<file path="src/rtl/qconf_pkg.sv">
// Shared types and address map for the per-function QCONF register block.
// Used by axil_qconf_regs and qconf_qid_lookup.
package qconf_pkg;

    typedef struct packed {
        logic [15:0] qbase;
        logic [15:0] qnum;
    } qconf_t;

    localparam logic [15:0] ADDR_ID      = 16'h0000;
    localparam logic [15:0] QCONF_STRIDE = 16'h1000;
    localparam logic [15:0] HITCNT_OFS   = 16'h0004;

    localparam logic [1:0] RESP_OKAY   = 2'b00;
    localparam logic [1:0] RESP_SLVERR = 2'b10;

    function automatic logic [15:0] qconf_addr(input int f);
        return 16'((f + 1) * int'(QCONF_STRIDE));
    endfunction

    // Word-granular address compare; byte offset bits are ignored.
    function automatic logic same_word(input logic [15:0] a, input logic [15:0] b);
        return (a & 16'hFFFC) == (b & 16'hFFFC);
    endfunction

endpackage

</file>
<file path="src/rtl/qconf_qid_lookup.sv">
// Registered priority match of a queue id against the per-function QCONF ranges.
// Lowest-numbered function whose [qbase, qbase+qnum) range contains qid wins.
module qconf_qid_lookup
    import qconf_pkg::*;
#(
    parameter int NUM_PHYS_FUNC = 2,
    parameter int QID_W         = 11,
    parameter int FID_W         = 1
)(
    input  logic                           clk,
    input  logic                           rst_n,
    input  logic                           qid_valid,
    input  logic [QID_W-1:0]               qid,
    input  qconf_t [NUM_PHYS_FUNC-1:0]     qconf,
    output logic                           func_valid,
    output logic                           func_hit,
    output logic [FID_W-1:0]               func_id
);

    logic [NUM_PHYS_FUNC-1:0] match;
    logic [16:0]              qid_ext;
    logic                     func_valid_q, func_valid_d;
    logic                     func_hit_q, func_hit_d;
    logic [FID_W-1:0]         func_id_q, func_id_d;

    assign qid_ext = 17'(qid);

    // 17-bit compare so qbase+qnum never wraps; qnum=0 yields an empty range.
    generate
        for (genvar gi = 0; gi < NUM_PHYS_FUNC; gi++) begin : g_match
            logic [16:0] lo;
            logic [16:0] hi;
            assign lo = {1'b0, qconf[gi].qbase};
            assign hi = {1'b0, qconf[gi].qbase} + {1'b0, qconf[gi].qnum};
            assign match[gi] = (qid_ext >= lo) && (qid_ext < hi);
        end
    endgenerate

    always_comb begin
        func_valid_d = qid_valid;
        func_hit_d   = 1'b0;
        func_id_d    = '0;
        if (qid_valid) begin
            func_hit_d = |match;
            for (int f = NUM_PHYS_FUNC - 1; f >= 0; f--) begin
                if (match[f]) begin
                    func_id_d = FID_W'(f);
                end
            end
        end
    end

    always_ff @(posedge clk or negedge rst_n) begin
        if (!rst_n) begin
            func_valid_q <= 1'b0;
            func_hit_q   <= 1'b0;
            func_id_q    <= '0;
        end else begin
            func_valid_q <= func_valid_d;
            func_hit_q   <= func_hit_d;
            func_id_q    <= func_id_d;
        end
    end

    assign func_valid = func_valid_q;
    assign func_hit   = func_hit_q;
    assign func_id    = func_id_q;

endmodule

</file>
<file path="src/rtl/axil_qconf_regs.sv">
// AXI4-Lite responder for per-function QCONF words plus qid->function lookup.
// Optional per-function hit counters are built when QCONF_HIT_CNT_EN is defined.
module axil_qconf_regs
    import qconf_pkg::*;
#(
    parameter int          NUM_PHYS_FUNC = 2,
    parameter int          QID_W         = 11,
    parameter logic [31:0] ID_VALUE      = 32'h51434F4E,
    localparam int         FID_W         = (NUM_PHYS_FUNC > 1) ? $clog2(NUM_PHYS_FUNC) : 1
)(
    input  logic                          axil_aclk,
    input  logic                          axil_aresetn,
    input  logic                          s_axil_awvalid,
    output logic                          s_axil_awready,
    input  logic [31:0]                   s_axil_awaddr,
    input  logic                          s_axil_wvalid,
    output logic                          s_axil_wready,
    input  logic [31:0]                   s_axil_wdata,
    output logic                          s_axil_bvalid,
    input  logic                          s_axil_bready,
    output logic [1:0]                    s_axil_bresp,
    input  logic                          s_axil_arvalid,
    output logic                          s_axil_arready,
    input  logic [31:0]                   s_axil_araddr,
    output logic                          s_axil_rvalid,
    input  logic                          s_axil_rready,
    output logic [31:0]                   s_axil_rdata,
    output logic [1:0]                    s_axil_rresp,
    input  logic                          qid_valid,
    input  logic [QID_W-1:0]              qid,
    output logic                          func_valid,
    output logic                          func_hit,
    output logic [FID_W-1:0]              func_id,
    output logic [32*NUM_PHYS_FUNC-1:0]   qconf_flat
);

    qconf_t [NUM_PHYS_FUNC-1:0] qconf_q, qconf_d;
    logic                       rdy_en_q, rdy_en_d;
    logic                       aw_held_q, aw_held_d;
    logic [15:0]                aw_addr_q, aw_addr_d;
    logic                       w_held_q, w_held_d;
    logic [31:0]                w_data_q, w_data_d;
    logic                       bvalid_q, bvalid_d;
    logic [1:0]                 bresp_q, bresp_d;
    logic                       rvalid_q, rvalid_d;
    logic [31:0]                rdata_q, rdata_d;
    logic [1:0]                 rresp_q, rresp_d;
    logic                       commit;
    logic                       lk_valid, lk_hit;
    logic [FID_W-1:0]           lk_id;
    logic                       unused_addr_bits;

`ifdef QCONF_HIT_CNT_EN
    logic [NUM_PHYS_FUNC-1:0]        cnt_clr;
    logic [NUM_PHYS_FUNC-1:0][31:0]  hit_cnt_q, hit_cnt_d;
`endif

    assign unused_addr_bits = ^{s_axil_awaddr[31:16], s_axil_araddr[31:16]};

    // rdy_en_q keeps the ready outputs low while in reset and for the release cycle.
    assign s_axil_awready = rdy_en_q && !aw_held_q && !bvalid_q;
    assign s_axil_wready  = rdy_en_q && !w_held_q && !bvalid_q;
    assign s_axil_arready = rdy_en_q && !rvalid_q;
    assign commit         = aw_held_q && w_held_q;

    always_comb begin
        rdy_en_d  = 1'b1;
        aw_held_d = aw_held_q;
        aw_addr_d = aw_addr_q;
        w_held_d  = w_held_q;
        w_data_d  = w_data_q;
        bvalid_d  = bvalid_q;
        bresp_d   = bresp_q;
        rvalid_d  = rvalid_q;
        rdata_d   = rdata_q;
        rresp_d   = rresp_q;
        qconf_d   = qconf_q;
`ifdef QCONF_HIT_CNT_EN
        cnt_clr   = '0;
`endif
        if (s_axil_awvalid && s_axil_awready) begin
            aw_held_d = 1'b1;
            aw_addr_d = s_axil_awaddr[15:0];
        end
        if (s_axil_wvalid && s_axil_wready) begin
            w_held_d = 1'b1;
            w_data_d = s_axil_wdata;
        end

        if (commit) begin
            aw_held_d = 1'b0;
            w_held_d  = 1'b0;
            bvalid_d  = 1'b1;
            bresp_d   = RESP_SLVERR;
            for (int f = 0; f < NUM_PHYS_FUNC; f++) begin
                if (same_word(aw_addr_q, qconf_addr(f))) begin
                    qconf_d[f] = w_data_q;
                    bresp_d    = RESP_OKAY;
                end
`ifdef QCONF_HIT_CNT_EN
                if (same_word(aw_addr_q, qconf_addr(f) + HITCNT_OFS)) begin
                    cnt_clr[f] = 1'b1;
                    bresp_d    = RESP_OKAY;
                end
`endif
            end
        end else if (bvalid_q && s_axil_bready) begin
            bvalid_d = 1'b0;
        end

        // Read data is taken from the current-cycle registers, so a same-cycle
        // commit is not yet visible to the read.
        if (s_axil_arvalid && s_axil_arready) begin
            rvalid_d = 1'b1;
            rdata_d  = '0;
            rresp_d  = RESP_SLVERR;
            if (same_word(s_axil_araddr[15:0], ADDR_ID)) begin
                rdata_d = ID_VALUE;
                rresp_d = RESP_OKAY;
            end
            for (int f = 0; f < NUM_PHYS_FUNC; f++) begin
                if (same_word(s_axil_araddr[15:0], qconf_addr(f))) begin
                    rdata_d = qconf_q[f];
                    rresp_d = RESP_OKAY;
                end
`ifdef QCONF_HIT_CNT_EN
                if (same_word(s_axil_araddr[15:0], qconf_addr(f) + HITCNT_OFS)) begin
                    rdata_d = hit_cnt_q[f];
                    rresp_d = RESP_OKAY;
                end
`endif
            end
        end else if (rvalid_q && s_axil_rready) begin
            rvalid_d = 1'b0;
        end
    end

`ifdef QCONF_HIT_CNT_EN
    // Clear beats a same-cycle increment; counters saturate at all-ones.
    generate
        for (genvar gi = 0; gi < NUM_PHYS_FUNC; gi++) begin : g_hit_cnt
            always_comb begin
                hit_cnt_d[gi] = hit_cnt_q[gi];
                if (cnt_clr[gi]) begin
                    hit_cnt_d[gi] = '0;
                end else if (lk_valid && lk_hit && (lk_id == FID_W'(gi))
                             && (hit_cnt_q[gi] != 32'hFFFF_FFFF)) begin
                    hit_cnt_d[gi] = hit_cnt_q[gi] + 32'd1;
                end
            end
        end
    endgenerate

    always_ff @(posedge axil_aclk or negedge axil_aresetn) begin
        if (!axil_aresetn) begin
            hit_cnt_q <= '0;
        end else begin
            hit_cnt_q <= hit_cnt_d;
        end
    end
`endif

    always_ff @(posedge axil_aclk or negedge axil_aresetn) begin
        if (!axil_aresetn) begin
            rdy_en_q  <= 1'b0;
            aw_held_q <= 1'b0;
            aw_addr_q <= '0;
            w_held_q  <= 1'b0;
            w_data_q  <= '0;
            bvalid_q  <= 1'b0;
            bresp_q   <= RESP_OKAY;
            rvalid_q  <= 1'b0;
            rdata_q   <= '0;
            rresp_q   <= RESP_OKAY;
            qconf_q   <= '0;
        end else begin
            rdy_en_q  <= rdy_en_d;
            aw_held_q <= aw_held_d;
            aw_addr_q <= aw_addr_d;
            w_held_q  <= w_held_d;
            w_data_q  <= w_data_d;
            bvalid_q  <= bvalid_d;
            bresp_q   <= bresp_d;
            rvalid_q  <= rvalid_d;
            rdata_q   <= rdata_d;
            rresp_q   <= rresp_d;
            qconf_q   <= qconf_d;
        end
    end

    assign s_axil_bvalid = bvalid_q;
    assign s_axil_bresp  = bresp_q;
    assign s_axil_rvalid = rvalid_q;
    assign s_axil_rdata  = rdata_q;
    assign s_axil_rresp  = rresp_q;

    generate
        for (genvar gi = 0; gi < NUM_PHYS_FUNC; gi++) begin : g_flat
            assign qconf_flat[32*gi +: 32] = qconf_q[gi];
        end
    endgenerate

    qconf_qid_lookup #(
        .NUM_PHYS_FUNC (NUM_PHYS_FUNC),
        .QID_W         (QID_W),
        .FID_W         (FID_W)
    ) u_lookup (
        .clk        (axil_aclk),
        .rst_n      (axil_aresetn),
        .qid_valid  (qid_valid),
        .qid        (qid),
        .qconf      (qconf_q),
        .func_valid (lk_valid),
        .func_hit   (lk_hit),
        .func_id    (lk_id)
    );

    assign func_valid = lk_valid;
    assign func_hit   = lk_hit;
    assign func_id    = lk_id;

endmodule

</file>
<file path="config.mk">
export PLATFORM = asap7
export DESIGN_NAME = axil_qconf_regs
export DESIGN_NICKNAME = d
export VERILOG_FILES = /design/src/rtl/qconf_pkg.sv /design/src/rtl/qconf_qid_lookup.sv /design/src/rtl/axil_qconf_regs.sv
export SDC_FILE = /design/constraint.sdc
export NUM_CORES = 1
export LEC_CHECK = 0
export ABC_AREA = 1
export BUFFER_PORTS_ARGS = -buffer_cell BUFx2_ASAP7_75t_R
export CORE_MARGIN = 1
export CORE_UTILIZATION = 60
export CORNER = BC
export DETAILED_ROUTE_END_ITERATION = 16
export PLACE_DENSITY = 0.86
export SKIP_LAST_GASP = 1
export SLEW_MARGIN = 10
export SYNTH_ARGS = -nofsm -noshare
export SYNTH_HDL_FRONTEND = slang
export SYNTH_SLANG_ARGS = --single-unit
</file>
<file path="constraint.sdc">
# times in ps, capacitances in fF
create_clock -name axil_aclk -period 577 [get_ports axil_aclk]
set_input_delay 57.7 -clock axil_aclk [delete_from_list [all_inputs] [get_ports axil_aclk]]
set_output_delay 57.7 -clock axil_aclk [all_outputs]
set_load 1 [all_outputs]
</file>
==> run metrics <==
vias in the first global route=10900; fmax=3100 MHz; Startpoint Class=flip-flop; CTS-repair resized insts=0; setup bufs post-CTS=0; Post-DRT Antenna Nets=0; Reg2Reg Setup Slack=254 ps; Total Routed Length=3.52 mm; via count=11700; placed cell area=181 sq um; global route total overflow=0; worst path cell trace=NOR2x1 -> INVx1 -> FAx1 -> INVx1 -> NOR3x1 -> OAI21x1 -> NOR2x1 -> AOI21x1 -> XOR2x2 -> NAND2x1 -> NOR2x1 -> NAND3x1 -> OAI21x1 -> INVx2 -> NOR2x2; Storage cell area=57.6 sq um; Leak=96.8 nW; final period utilization=55.9%; Clock Path Buffers=2; Post-CTS Hold Fix Bufs=2; R2R Path Start=qconf_flat[16]; share of cells above drive strength 1=22.5%; largest stage delay on the critical path=63 ps; CTS HTree Levels=4; first-pass GRT wire length=5.47 mm; Area Growth Syn to Fin=13.3%; Setup TNS=0 ps; asr flop ratio synth=100%; Worst setup EP type=flip-flop; filler cell count=1441; clock skew=5.17 ps; VDD IR-drop max=3.87 mV; M4 WL post-DR=443 um; RSZ-0062 raised after global routing=no; most frequent cells after synthesis=240 x NOR2x1, 210 x INVx1, 152 x DFFASRHQNx1; # DRC=0; Crit path buffers/inverters=3; CORE AREA=272 sq um; crit path max fanout=6; Overall Power=1.18 mW; uppermost routed layer=M7; synthesized area per cell=0.124 sq um; CP max stage cell=DFFASRHQNx1; Top FF cell, synth=DFFASRHQNx1; Setup violations, final=0; Unique masters post-synth=43; MaxCap Viol Count=0; TritonCTS Buffers=17; most common cell in the netlist=NOR2x1; TritonCTS clock tree=built; hold path cells=2; IO Count=223; Worst EP required=625 ps; Final #Nets=1712; Post-Syn Area=164 sq um; FF+latch count, synth=152; worst reg-to-reg path cell count=15; Die Span Y=18.6 um; wl on M2=1.22 mm; Yosys Warn Count=1; DIE AREA=344 sq um; Via density=6.75; die span in x=18.6 um; area leader, netlist=DFFASRHQNx1; DR WL/cell=2.04 um; Final Hold Fails=0; Slew Viols, Final=0; reg-to-reg critical path endpoint=u_lookup.func_id; min cycle time layout=323 ps; clock root cell=BUFx4; area of the multi-input gates=89.5 sq um; Synth area leaders=DFFASRHQNx1 35%, NOR2x1 13%, AO21x1 6.8%; Final HPWL DP=2.80 mm; min-delay src=s_axil_awaddr[8]; clock transition at the registers of the reported paths=14 ps; Hold WC Path Type=primary input to flip-flop; sequential-to-total area share from yosys stat=35.0%; Starting Density=60.4%; Post-Layout Inst Area=186 sq um; status=completed; PortBufs=184; Post-Syn Instances=1322; relative slew slack=19.7%; clock latency on the worst-skew pair=64 ps; Row Count=61; 1st-pass router iterations=4; initial DRC count=310; Top delay family on crit path=simple AND/OR/NAND/NOR gates; global-route usage over all layers=12.5%; RD Place Congestion=0.595; Worst Path Arrival=371 ps; hold endpoint=aw_addr_q[8]; largest net degree at the start of global routing=83; ant diodes=0; Slew @ Worst Pin=257 ps; top cell type's share of synthesized area=35.0%; M3 routed WL=1.73 mm; CTS sink cnt=152; Power per Cell Area=6320 nW/um^2; final hold slack=5.44 ps; CP most frequent cell=NOR2x1; Setup CP Type=flip-flop to flip-flop
worst max-delay path by stage:
stage	start	end	slack, ps	cells past startpoint
2_1_floorplan	qconf_flat[0]	u_lookup.func_id	296	15
5_1_grt	qconf_flat[16]	u_lookup.func_id	243	15
6_report	qconf_flat[16]	u_lookup.func_id	254	15
3_5_place_dp	s_axil_araddr[5]	s_axil_rdata[29]	243	7
3_3_place_gp	s_axil_araddr[5]	s_axil_rdata[29]	245	7
4_1_cts	qconf_flat[16]	u_lookup.func_id	257	15
power breakdown:
part / total (mW) / switching [mW] / internal (mW)
clock network: 0.384 / 0.171 / 0.213
logic: 0.333 / 0.188 / 0.145
registers: 0.461 / 0.0433 / 0.418
logic make-up after synthesis:
group | Yosys count | synth area share [%]
AO/OA/AOI/OAI | 313 | 20.0
AND/OR/NAND/NOR | 471 | 26.5
flip-flops | 152 | 35.0
buffers and inverters | 303 | 10.6
XOR/XNOR | 69 | 6.79
other | 2 | 0.0532
adder cells (fa/ha/maj) | 12 | 1.05
cells in the final DEF (no fill, tap or decap), types with 59 or more instances in the layout:
master and count:
NOR2x1 238, NAND2x1 126, INVx1 210, DFFASRHQNx1 152, AOI21x1 93, AO21x1 128
OAI21x1 59, TIEHIx1 153, BUFx2 186
through the flow:
step	worst slack (ps)	util, %	instances
global placement	245	66.4	1696
CTS	257	68.5	1730
finish	254	68.5	1730
global route	243	68.5	1730
floorplan	296	-	1475
detailed placement	243	66.4	1696
layout make-up:
class                           instances  area share (%)
Tap cell                              122            1.91
Inverter                              217            5.15
Timing Repair Buffer                  187            7.36
Multi-Input combinational cell        865            48.0
Tie cell                              155            3.64
Clock inverter                         10           0.751
Sequential cell                       152            30.9
Clock buffer                           22            2.25
registers in the layout (all words and copies together), names as in the netlist, 14 cells and up:
register	flops
w_data_q	32
qconf_flat	64
aw_addr_q	14
s_axil_rdata	32
metal layers:
metal / up-vias / global-route usage [%]
M3: 812 / 25.2
M1: 4467 / -
M2: 6260 / 28.8
M4: 133 / 3.94
M5: 2 / 3.21
M6: 2 / 0
M7: - / 0.132
No activity file was read; power rests on OpenSTA's default activity.
